File: config.mk
export PLATFORM = ihp-sg13g2
export DESIGN_NAME = mac_dot_ctrl
export DESIGN_NICKNAME = d
export VERILOG_FILES = /design/src/rtl/mac_dot_ctrl.sv
export SDC_FILE = /design/constraint.sdc
export NUM_CORES = 1
export LEC_CHECK = 0
export ABC_CLOCK_PERIOD_IN_PS = 4080
export BUFFER_PORTS_ARGS = -buffer_cell sg13g2_buf_2
export CAP_MARGIN = 0
export CORE_ASPECT_RATIO = 0.75
export CORE_MARGIN = 20
export CORE_UTILIZATION = 36
export CTS_CLUSTER_DIAMETER = 60
export CTS_CLUSTER_SIZE = 4
export DETAILED_ROUTE_END_ITERATION = 6
export SYNTH_ARGS = -nofsm -noshare
export SYNTH_HDL_FRONTEND = slang
export SYNTH_SLANG_ARGS = --single-unit
File: constraint.sdc
create_clock -name clk -period 4.08 [get_ports clk]
set_clock_uncertainty 0.1 [all_clocks]
set_input_delay 0.816 -clock clk [delete_from_list [all_inputs] [get_ports clk]]
set_output_delay 0.816 -clock clk [all_outputs]
set_load 0.02 [all_outputs]
File: src/rtl/mac_dot_ctrl.sv
// Sequencer for a signed multiply-accumulate dot product of len operand pairs.
// Optional saturating accumulate with sticky overflow flag: define MAC_DOT_CTRL_SAT_EN.
module mac_dot_ctrl #(
   parameter int DATA_W = 8,
   parameter int ACC_W  = 16,
   parameter int LEN_W  = 8
) (
   input  logic                     clk,
   input  logic                     reset_n,
   input  logic                     start,
   input  logic [LEN_W-1:0]         len,
   output logic                     busy,
   input  logic                     in_valid,
   input  logic signed [DATA_W-1:0] in_a,
   input  logic signed [DATA_W-1:0] in_b,
   output logic                     in_ready,
   output logic                     out_valid,
   output logic signed [ACC_W-1:0]  out_z,
   input  logic                     out_ready,
   output logic                     ovf
);

   typedef enum logic [1:0] {
      S_IDLE,
      S_RUN,
      S_DRAIN,
      S_DONE
   } state_e;

   state_e                    state_q, state_d;
   logic [LEN_W-1:0]          cnt_q, cnt_d;
   logic signed [DATA_W-1:0]  a_q, a_d;
   logic signed [DATA_W-1:0]  b_q, b_d;
   logic                      pend_q, pend_d;
   logic signed [ACC_W-1:0]   acc_q, acc_d;
   logic signed [ACC_W-1:0]   out_z_q, out_z_d;
   logic signed [2*DATA_W-1:0] prod;
   logic signed [ACC_W-1:0]   acc_next;
   logic                      accept;

`ifdef MAC_DOT_CTRL_SAT_EN
   localparam logic signed [ACC_W-1:0] ACC_MAX = {1'b0, {(ACC_W-1){1'b1}}};
   localparam logic signed [ACC_W-1:0] ACC_MIN = {1'b1, {(ACC_W-1){1'b0}}};
   logic                      ovf_q, ovf_d;
   logic signed [ACC_W:0]     sum_wide;
   logic                      clamp;
`endif

   always_comb begin
      // NOTE: every *_d gets a default first so no path leaves it unassigned (no latches).
      state_d  = state_q;
      cnt_d    = cnt_q;
      a_d      = a_q;
      b_d      = b_q;
      pend_d   = 1'b0;
      acc_d    = acc_q;
      out_z_d  = out_z_q;
      accept   = 1'b0;

      prod = (2*DATA_W)'(a_q) * (2*DATA_W)'(b_q);
`ifdef MAC_DOT_CTRL_SAT_EN
      ovf_d    = ovf_q;
      sum_wide = (ACC_W+1)'(acc_q) + (ACC_W+1)'(prod);
      clamp    = sum_wide[ACC_W] != sum_wide[ACC_W-1];
      if (!clamp)
         acc_next = sum_wide[ACC_W-1:0];
      else if (sum_wide[ACC_W])
         acc_next = ACC_MIN;
      else
         acc_next = ACC_MAX;
      if (pend_q && clamp)
         ovf_d = 1'b1;
`else
      acc_next = acc_q + ACC_W'(prod);
`endif

      if (pend_q)
         acc_d = acc_next;

      case (state_q)
         S_IDLE: begin
            if (start) begin
               acc_d = '0;
               cnt_d = len;
`ifdef MAC_DOT_CTRL_SAT_EN
               ovf_d = 1'b0;
`endif
               if (len == '0) begin
                  out_z_d = '0;
                  state_d = S_DONE;
               end else begin
                  state_d = S_RUN;
               end
            end
         end
         S_RUN: begin
            accept = in_valid;
            if (accept) begin
               a_d    = in_a;
               b_d    = in_b;
               pend_d = 1'b1;
               cnt_d  = cnt_q - 1'b1;
               if (cnt_q == LEN_W'(1))
                  state_d = S_DRAIN;
            end
         end
         S_DRAIN: begin
            // The last product lands in acc on this edge; publish the folded value.
            out_z_d = acc_d;
            state_d = S_DONE;
         end
         S_DONE: begin
            if (out_ready)
               state_d = S_IDLE;
         end
         default: state_d = S_IDLE;
      endcase
   end

   always_ff @(posedge clk) begin
      // NOTE: non-blocking assignments so every flop samples pre-edge values.
      if (!reset_n) begin
         state_q <= S_IDLE;
         cnt_q   <= '0;
         a_q     <= '0;
         b_q     <= '0;
         pend_q  <= 1'b0;
         acc_q   <= '0;
         out_z_q <= '0;
`ifdef MAC_DOT_CTRL_SAT_EN
         ovf_q   <= 1'b0;
`endif
      end else begin
         state_q <= state_d;
         cnt_q   <= cnt_d;
         a_q     <= a_d;
         b_q     <= b_d;
         pend_q  <= pend_d;
         acc_q   <= acc_d;
         out_z_q <= out_z_d;
`ifdef MAC_DOT_CTRL_SAT_EN
         ovf_q   <= ovf_d;
`endif
      end
   end

   assign busy      = state_q != S_IDLE;
   assign in_ready  = state_q == S_RUN;
   assign out_valid = state_q == S_DONE;
   assign out_z     = out_z_q;
`ifdef MAC_DOT_CTRL_SAT_EN
   assign ovf       = ovf_q;
`else
   assign ovf       = 1'b0;
`endif

endmodule

==> results of run 1 <==
[through the flow]
step	util (%)	cells	power [mW]	setup WS, ns
3_3_place_gp	38.3	1200	1.23	0.775
6_report	40.4	1222	2.06	0.678
5_1_grt	40.4	1222	2.15	0.314
3_5_place_dp	38.3	1200	1.23	0.701
2_1_floorplan	-	1175	1.16	1.38
4_1_cts	40.4	1222	2.07	0.650
[final timing paths]
path | startpoint | to | slack (ns) | cells after the start
max reg2reg | b_q[1] | out_z[15] | 0.68 | 17
max | b_q[1] | out_z[15] | 0.68 | 17
min reg2reg | out_z[15] | out_z[15] | 0.20 | 2
min | out_z[15] | out_z[15] | 0.20 | 2
[cells in the mapped netlist (16+ instances only)]
cell type / instances / area [sq um]
a21o_1: 28 / 356
a21oi_1: 106 / 962
a221oi_1: 23 / 334
a22oi_1: 44 / 477
and2_1: 24 / 218
buf_1: 59 / 428
buf_2: 16 / 145
dfrbpq_1: 59 / 2890
inv_1: 28 / 152
mux2_1: 18 / 327
nand2_1: 141 / 1020
nand2b_1: 31 / 281
nand3_1: 56 / 508
nand4_1: 20 / 218
nor2_1: 87 / 631
nor2b_1: 23 / 209
nor3_1: 25 / 227
o21ai_1: 99 / 898
xnor2_1: 96 / 1390
xor2_1: 35 / 508
[cell families after synthesis]
| kind of cell | after synthesis | share of synthesized area [%] |
|---|---|---|
| other cells | 2 | 0.107 |
| simple gates | 481 | 31.0 |
| compound gates | 301 | 22.4 |
| flops | 59 | 21.3 |
| buf+inv | 125 | 8.82 |
| xor+xnor | 131 | 14.0 |
| mux | 18 | 2.41 |
[worst reg2reg max path: cells and delay by family, from the launching register on]
kind                      cells  stage delay [ns]
AOI/OAI and AO/OA             6             0.92
xor gates and xnor gates      4             0.75
and+or+nand+nor               3             0.55
buffers and inverters         3             0.53
DFF                           1             0.24
muxes                         1             0.19
[layer usage]
metal | GRT usage, % | wire (um) | vias up
Metal5 | 0 | 31 | -
Metal4 | 0.0563 | 760 | 2
Metal3 | 11.2 | 12300 | 157
Metal2 | 16.8 | 14600 | 3453
Metal1 | - | - | 4058
[flip-flops by register name, indices dropped and copies added (netlist names)]
| name | cells |
|---|---|
| acc_q | 16 |
| cnt_q | 8 |
| b_q | 8 |
| out_z | 16 |
| pend_q | 1 |
| a_q | 8 |
| state_q | 2 |
[power groups by stage]
stage               Combinational [mW]  Clock (mW)  Sequential (mW)
floorplan                        0.314           0            0.847
global placement                 0.368           0            0.860
detailed placement               0.373           0            0.860
CTS                              0.375       0.846            0.853
global route                     0.424       0.872            0.857
finish                           0.376       0.828            0.853
[cell type report]
type	count	area share [%]
multi-input combinational	931	64.4
sequential	59	19.7
timing repair buffer	122	6.61
clock buffer	17	5.10
tie	60	2.96
inverter	28	1.04
clock inverter	5	0.185
==> impl_results.md, run 1 <==
- Antenna violations before repair: 0
- Die H: 208 um
- H-Tree Level Count: 4
- Register bit total from synthesis: 59
- Crit-path cells: buf_1 -> buf_1 -> a21oi_1 -> o21ai_1 -> xnor2_1 -> xnor2_1 -> nand2b_1 -> a21oi_1 -> or4_1 -> xnor2_1 -> xnor2_1 -> nand4_1 -> a221oi_1 -> buf_1 -> a221oi_1 -> mux2_1 -> o21ai_1
- Row count: 43
- Final period util: 83.4%
- Area of the multi-input gates: 0.00947 sq mm
- Cell area after synthesis: 0.0136 sq mm
- Clock share of power: 40.3%
- Post-CTS setup buffers: 0
- Register area: 0.00289 sq mm
- Synthesized area per cell: 12.2 sq um
- Run status: finished, violations left
- Slowest stage delay, CP: 0.32 ns
- Combinational share of power: 18.3%
- Most frequent cells in the layout: 141 x nand2_1, 106 x a21oi_1, 99 x o21ai_1
- DP Area: 0.0139 sq mm
- Layout filler cell count: 2413
- Synth-to-layout area growth: 8.29%
- Final Critical Period: 3.40 ns
- Sw Share: 24.3%
- CP Launch Type: flip-flop
- Commonest non-fill, non-tap cell in the layout: nand2_1
- Hold_ws: 0.199 ns
- Initial detailed-routing violation count: 334
- Critical path class: reg -> reg
- Req. time, crit path: 4.14 ns
- Die area: 0.0550 sq mm
- Switch Pwr: 0.499 mW
- Worst VDD drop: 6.56 mV
- Skew-Pair Late Insertion Delay: 0.30 ns
- # hold bufs at CTS: 0
- Clock sinks: 59
- Leakage: 1400 nW
- Core box area: 0.0364 sq mm
- IO Port Bufs: 47
- Internal: 1.56 mW
- Sequential share of power: 41.5%
- Clock root cell: buf_8
- Power per standard cell area: 140 mW/mm^2
- Fraction of layout cells with a size suffix above 1: 5.81%
- Sequential share of the synthesized area: 21.3%
- Remaining DRCs: 0
- Total CTS buffers: 17
- CP Buf/Inv Count: 3
- First-pass GRT wire length: 45600 um
- RSZ-0062 raised after global routing: no
- Primary FF master, synth: dfrbpq_1
- GRT Residual Overflow: 0
- Worst Path Arrival: 3.46 ns
- Cell count after synthesis: 1117
- Distinct cells, synth: 35
- Max Buffers Root-to-Sink: 2
- Ant diodes: 0
- FMAX: 294 MHz
- Total track usage: 6.84%
- CP most frequent cell: xnor2_1
- Post-route antenna net violation count: 0
- PostCTS Resize Cnt: 0
- CTS tree: done
- DR pass1 iterations: 5
- Rel. slew slack: 79.2%
- Delay-heaviest family, CP: compound AO/OA/AOI/OAI gates
- Largest net degree at the start of global routing: 17
- Yosys warns: 1
- Max-fanout violation count: 1
- Failing checks: max-fanout violations
- Final hold violation count: 0
- Slew of the pin with the lowest slew margin: 0.521 ns
- Initial Util: 37.3%
- Vias: 7670
- Chip Width: 264 um
- Clock slew at reported path FFs: 0.03 ns
- DR WL/cell: 22.6 um
- Setup TNS: 0 ns
- Critical-path top delay cell: o21ai_1
- Critical Path End Type: flip-flop
- Max FO, Critical Path: 8
- I/O Pins: 49
- Vias in the first global route: 7663
- DR vias/cell: 6.28
- Final setup violation count: 0
- Tap cells: 0
- GPL Wtd Cong: 0.495
- Pins over their slew limit: 0
- Max-Cap Viols: 0
- Final #Nets: 1248
- Dpl hpwl: 22500 um
- Worst hold path type: reg -> reg
- Final Instance Area: 0.0147 sq mm
- Drt total wl: 27700 um
No activity file was read; power rests on OpenSTA's default activity.
==> inputs of run 2 (changes only) <==
- ABC_CLOCK_PERIOD_IN_PS: 4080 -> 2800
- clock period: 4.08 -> 2.8 ns (I/O delays scaled with it)
==> run 2 against run 1 <==
Against the previous run: the flow finishes with violations (max-fanout violations, negative setup slack); total power up 51%; register-to-register slack got worse by 0.77 ns; combinational power rose by 70%; clock-buffer cell count did not move; hold slack lost 0.0074 ns; global-route usage grew 0.32 points; sequential share of layout area down 2.5 points; sequential power grew 47%; critical endpoint is now out_z[14]; largest cell class unchanged; setup slack got worse by 0.77 ns; cell count up 19%; critical path depth rose by 3; wire length is 8.9% higher.
==> impl_results.md, run 2 (synthesis results as in run 1) <==
- Run status: finished, violations left
- Failing checks: max-fanout violations, negative setup slack
- Max-Cap Viols: 0
- Clock root cell: buf_8
- Critical Path End Type: flip-flop
- FMAX: 346 MHz
- Chip Width: 264 um
- R2r worst-path depth: 20
- Vias in the first global route: 8150
- Final Instance Area: 0.0169 sq mm
- Routed Metal2 length: 16200 um
- DR pass1 iterations: 5
- Final period util: 103%
- Worst Hold End: out_z[15]
- IO Port Bufs: 47
- Worst Path Arrival: 2.96 ns
- Critical path class: reg -> reg
- # hold bufs at CTS: 0
- Antenna violations before repair: 0
- Drt total wl: 30100 um
- Routed Metal4 length: 1020 um
- Flop-to-flop setup slack: -0.09 ns
- Skew-Pair Late Insertion Delay: 0.30 ns
- Power per standard cell area: 183 mW/mm^2
- CTS tree: done
- Req. time, crit path: 2.87 ns
- CP Launch Type: flip-flop
- Setup TNS: -0.527 ns
- DR vias/cell: 5.79
- Ant diodes: 0
- Max Buffers Root-to-Sink: 2
- Layout filler cell count: 2289
- Max-fanout violation count: 1
- RR Endpoint: out_z[14]
- Clock share of power: 39.3%
- Die H: 208 um
- Largest net degree at the start of global routing: 17
- Hold Crit Start: out_z[15]
- Initial Util: 37.3%
- Final #Nets: 1484
- Worst VDD drop: 5.65 mV
- Most frequent cells in the layout: 235 x buf_1, 136 x nand2_1, 100 x a21oi_1
- Synth-to-layout area growth: 24.7%
- Final setup violation count: 8
- Remaining DRCs: 0
- RSZ-0062 raised after global routing: yes
- Switch Pwr: 0.766 mW
- Combinational share of power: 20.6%
- Commonest non-fill, non-tap cell in the layout: buf_1
- H-Tree Level Count: 4
- Worst hold path type: reg -> reg
- Pins over their slew limit: 0
- Internal: 2.34 mW
- I/O Pins: 49
- Row count: 43
- Rel. slew slack: 85.2%
- Clock slew at reported path FFs: 0.03 ns
- Dpl ws: -0.134 ns
- Sw Share: 24.7%
- Vias: 8445
- Max FO, Critical Path: 7
- Final hold violation count: 0
- Area of the multi-input gates: 0.00961 sq mm
- Total track usage: 7.16%
- Initial detailed-routing violation count: 412
- Final WS setup: -0.0928 ns
- Die area: 0.0550 sq mm
- Hold path depth: 2
- Tap cells: 0
- Register area: 0.00290 sq mm
- GPL Wtd Cong: 0.495
- First-pass GRT wire length: 47700 um
- Slew of the pin with the lowest slew margin: 0.370 ns
- Core box area: 0.0364 sq mm
- Post-route antenna net violation count: 0
- Sequential share of power: 40.2%
- DR WL/cell: 20.7 um
- Fraction of layout cells with a size suffix above 1: 12.3%
- DR WL Metal3: 13000 um
- DP Area: 0.0154 sq mm
- GRT Residual Overflow: 0
- R2r startpoint: b_q[0]
- Final Critical Period: 2.89 ns
- Dpl hpwl: 24000 um
- Leakage: 1290 nW
- Clock sinks: 59
- Total CTS buffers: 17
==> run 2: changes by cell type in the layout (fill, tap and decap cells not counted), moves of 5 or more <==
cell,delta
dfrbpq_2,+8
nand2_2,+5
nand2_1,-5
a21oi_1,-6
buf_4,+14
buf_2,+51
buf_8,+10
dfrbpq_1,-8
buf_1,+161
a21oi_2,+6
==> run 2: what timing repair did <==
item	CTS	global route
gates resized for setup	34	49
setup buffers	21	37
pin swaps	19	66
endpoints found under the setup margin	10	19
==> run 2: cell type report <==
class | instances | area share, %
Multi-Input combinational cell | 931 | 56.8
Inverter | 28 | 0.911
Timing Repair Buffer | 358 | 18.0
Clock inverter | 5 | 0.161
Clock buffer | 17 | 4.43
Sequential cell | 59 | 17.2
Tie cell | 60 | 2.57
==> run 2: power groups by stage <==
| stage | clock (mW) | sequential [mW] | combinational [mW] |
|---|---|---|---|
| global placement | 0 | 1.25 | 0.585 |
| finish | 1.22 | 1.25 | 0.639 |
| CTS | 1.24 | 1.25 | 0.611 |
| detailed placement | 0 | 1.25 | 0.594 |
| global route | 1.28 | 1.25 | 0.710 |
| floorplan | 0 | 1.23 | 0.457 |
==> run 2: worst max-delay path by stage <==
stage | start | to | slack (ns) | depth (start not counted)
finish | b_q[0] | out_z[14] | -0.09 | 20
detailed placement | b_q[0] | out_z[15] | -0.13 | 17
global route | b_q[0] | out_z[14] | -0.30 | 20
CTS | b_q[2] | out_z[15] | -0.01 | 18
global placement | b_q[0] | out_z[15] | -0.05 | 17
floorplan | b_q[3] | out_z[15] | 0.1 | 18
==> run 2: critical path: stages, from the launching register on <==
cell	delay, ns
dfrbpq_2	0.25
buf_8	0.11
nand2_2	0.05
xnor2_1	0.11
xnor2_1	0.14
xnor2_1	0.13
xnor2_1	0.12
buf_2	0.11
o21ai_1	0.09
nand3_1	0.14
buf_2	0.12
a221oi_1	0.20
or3_1	0.18
buf_1	0.09
nand3b_1	0.09
a221oi_1	0.19
buf_4	0.17
buf_1	0.08
and4_1	0.17
nor4_2	0.06
nor3_2	0.07
==> run 2: metrics by stage <==
stage	hold slack (ns)	instances	utilization (%)	power, mW
global placement	0.180	1383	42.2	1.84
finish	0.191	1458	46.6	3.10
floorplan	0.191	1175	-	1.69
detailed placement	0.188	1383	42.2	1.85
CTS	0.196	1426	45.2	3.10
global route	0.220	1458	46.6	3.24
==> run 2: per-layer routing <==
| metal | up-vias | track usage, % | part of all wire [%] |
|---|---|---|---|
| Metal3 | 182 | 11.3 | 43 |
| Metal2 | 3734 | 18.1 | 54 |
| Metal5 | - | 0 | 0 |
| Metal1 | 4529 | - | - |
| Metal4 | 0 | 0.0161 | 3.4 |
==> inputs of run 3 (changes only) <==
==> constraint.sdc (replaced) <==
create_clock -name clk -period 2.8 [get_ports clk]
set_clock_uncertainty 0.1 [all_clocks]
set_input_delay 0.56 -clock clk [delete_from_list [all_inputs] [get_ports clk]]
set_output_delay 0.56 -clock clk [all_outputs]
set_load 0.01 [all_outputs]
==> run 3 against run 2 <==
Against the previous run: the flow still finishes with violations (max-fanout violations, negative setup slack); total power shrank 0.13%; non-clock buffer count shrank 1; sequential share of layout area is 0.072 points higher; final area down 0.17%; wire length rose by 0.24%; register-to-register slack better by 0.05 ns; clock-buffer cell count is the same; die area unchanged; global-route usage increased by 0.074 points; first-iteration DRC count is 1.5% higher; sequential power barely moved.
==> impl_results.md, run 3 (synthesis results as in run 1) <==
- Chip Width: 264 um
- RR Endpoint: out_z[13]
- First-pass GRT wire length: 48200 um
- Core box area: 0.0364 sq mm
- Final period util: 101%
- R2r startpoint: b_q[0]
- Commonest non-fill, non-tap cell in the layout: buf_1
- Vias: 8461
- Flop-to-flop setup slack: -0.04 ns
- CTS tree: done
- Initial Util: 37.3%
- GRT Residual Overflow: 0
- H-Tree Level Count: 4
- Dpl hpwl: 24100 um
- Die H: 208 um
- CP Launch Type: flip-flop
- DP Area: 0.0154 sq mm
- Hold path depth: 2
- Max Buffers Root-to-Sink: 2
- IO Port Bufs: 47
- Slew of the pin with the lowest slew margin: 0.380 ns
- Row count: 43
- Failing checks: max-fanout violations, negative setup slack
- Pwr Total: 3.10 mW
- Synth-to-layout area growth: 24.5%
- Worst VDD drop: 4.01 mV
- Total track usage: 7.23%
- I/O Pins: 49
- Total CTS buffers: 17
- Power per standard cell area: 183 mW/mm^2
- Fraction of layout cells with a size suffix above 1: 12.1%
- Hold Crit Start: out_z[15]
- Final #Nets: 1483
- Rel. slew slack: 84.8%
- RSZ-0062 raised after global routing: yes
- Run status: finished, violations left
- Worst hold path type: reg -> reg
- R2r worst-path depth: 21
- Initial detailed-routing violation count: 418
- Remaining DRCs: 0
- Worst Path Arrival: 2.91 ns
- Worst Hold End: out_z[15]
- Clock root cell: buf_8
- Final setup violation count: 2
- DR pass1 iterations: 5
- Largest net degree at the start of global routing: 17
- Final hold violation count: 0
- DR vias/cell: 5.81
- Max-fanout violation count: 1
- Setup TNS: -0.0504 ns
- Critical Path End Type: flip-flop
- Core Util, Final: 46.5%
- FMAX: 352 MHz
- Most frequent cells in the layout: 238 x buf_1, 133 x nand2_1, 102 x a21oi_1
- Final WS setup: -0.0380 ns
- GPL Wtd Cong: 0.495
- Req. time, crit path: 2.87 ns
- Max-Cap Viols: 0
- Drt total wl: 30200 um
- Pins over their slew limit: 0
- Critical path class: reg -> reg
- Final Critical Period: 2.84 ns
- Die area: 0.0550 sq mm
- Skew-Pair Late Insertion Delay: 0.30 ns
- Vias in the first global route: 8206
- Post-route antenna net violation count: 0
- Clock sinks: 59
- Dpl ws: -0.154 ns
- Tap cells: 0
- Leakage: 1280 nW
- Final Instance Area: 0.0169 sq mm
- Antenna violations before repair: 0
- DR WL/cell: 20.7 um
- # hold bufs at CTS: 0
- Ant diodes: 0
- Clock slew at reported path FFs: 0.03 ns
- Max FO, Critical Path: 8
[run 3: cell count changes in the layout (fill, tap and decap cells not counted), sizes merged]
cell / delta
buf: -1
[run 3: metal layers]
layer	track usage [%]	share of wire, %	wire length (um)	vias up
Metal1	-	-	-	4531
Metal2	18.0	54	16300	3718
Metal3	11.5	43	12900	208
Metal4	0.209	3.4	1030	4
Metal5	0	0.036	11	-
[run 3: worst max path at each step]
stage,start,end,slack [ns],depth (start not counted)
3_5_place_dp,b_q[0],out_z[15],-0.15,17
3_3_place_gp,b_q[0],out_z[15],-0.05,17
5_1_grt,a_q[0],out_z[15],-0.23,17
6_report,b_q[0],out_z[13],-0.04,21
2_1_floorplan,b_q[3],out_z[15],0.1,18
4_1_cts,b_q[4],out_z[15],-0.02,17
[run 3: area by class of cell]
cell class,instances,area [sq um]
multi-input cells,931,9590
flip-flops and latches,59,2910
repair buffers,357,3030
clock inverters,5,27.2
clock buffers,17,749
tie cells,60,435
inverters,28,154
fillers,2326,19500
[run 3: report_power, final]
group / internal [mW] / switching [mW] / total [mW]
logic: 0.267 / 0.368 / 0.635
registers: 1.21 / 0.0381 / 1.25
clock network: 0.859 / 0.356 / 1.22
[run 3: per-stage QoR]
stage | hold slack (ns) | instances
after CTS | 0.202 | 1431
after detailed placement | 0.193 | 1383
final | 0.194 | 1457
after floorplan | 0.191 | 1175
after global placement | 0.181 | 1383
after global routing | 0.221 | 1457
[run 3: critical path, cell delays in order, from the launching register on]
cell and delay [ns]:
dfrbpq_2 0.23, buf_2 0.12, buf_4 0.12, buf_1 0.11, and2_1 0.13, a21oi_1 0.06, nand3b_1 0.15, buf_1 0.11
a21o_1 0.15, and4_1 0.12, o21ai_1 0.09, nand4_1 0.12, xor2_1 0.17, buf_2 0.13, a21oi_1 0.06, a221oi_1 0.17
buf_2 0.15, buf_1 0.09, nand2b_1 0.07, o21ai_1 0.08, o21ai_1 0.11, a21oi_1 0.07
[run 3: repair_timing]
item,CTS,global route
endpoints found under the setup margin,10,15
setup buffers,26,29
pin swaps,30,67
gates resized for setup,36,48
cloned,0,0
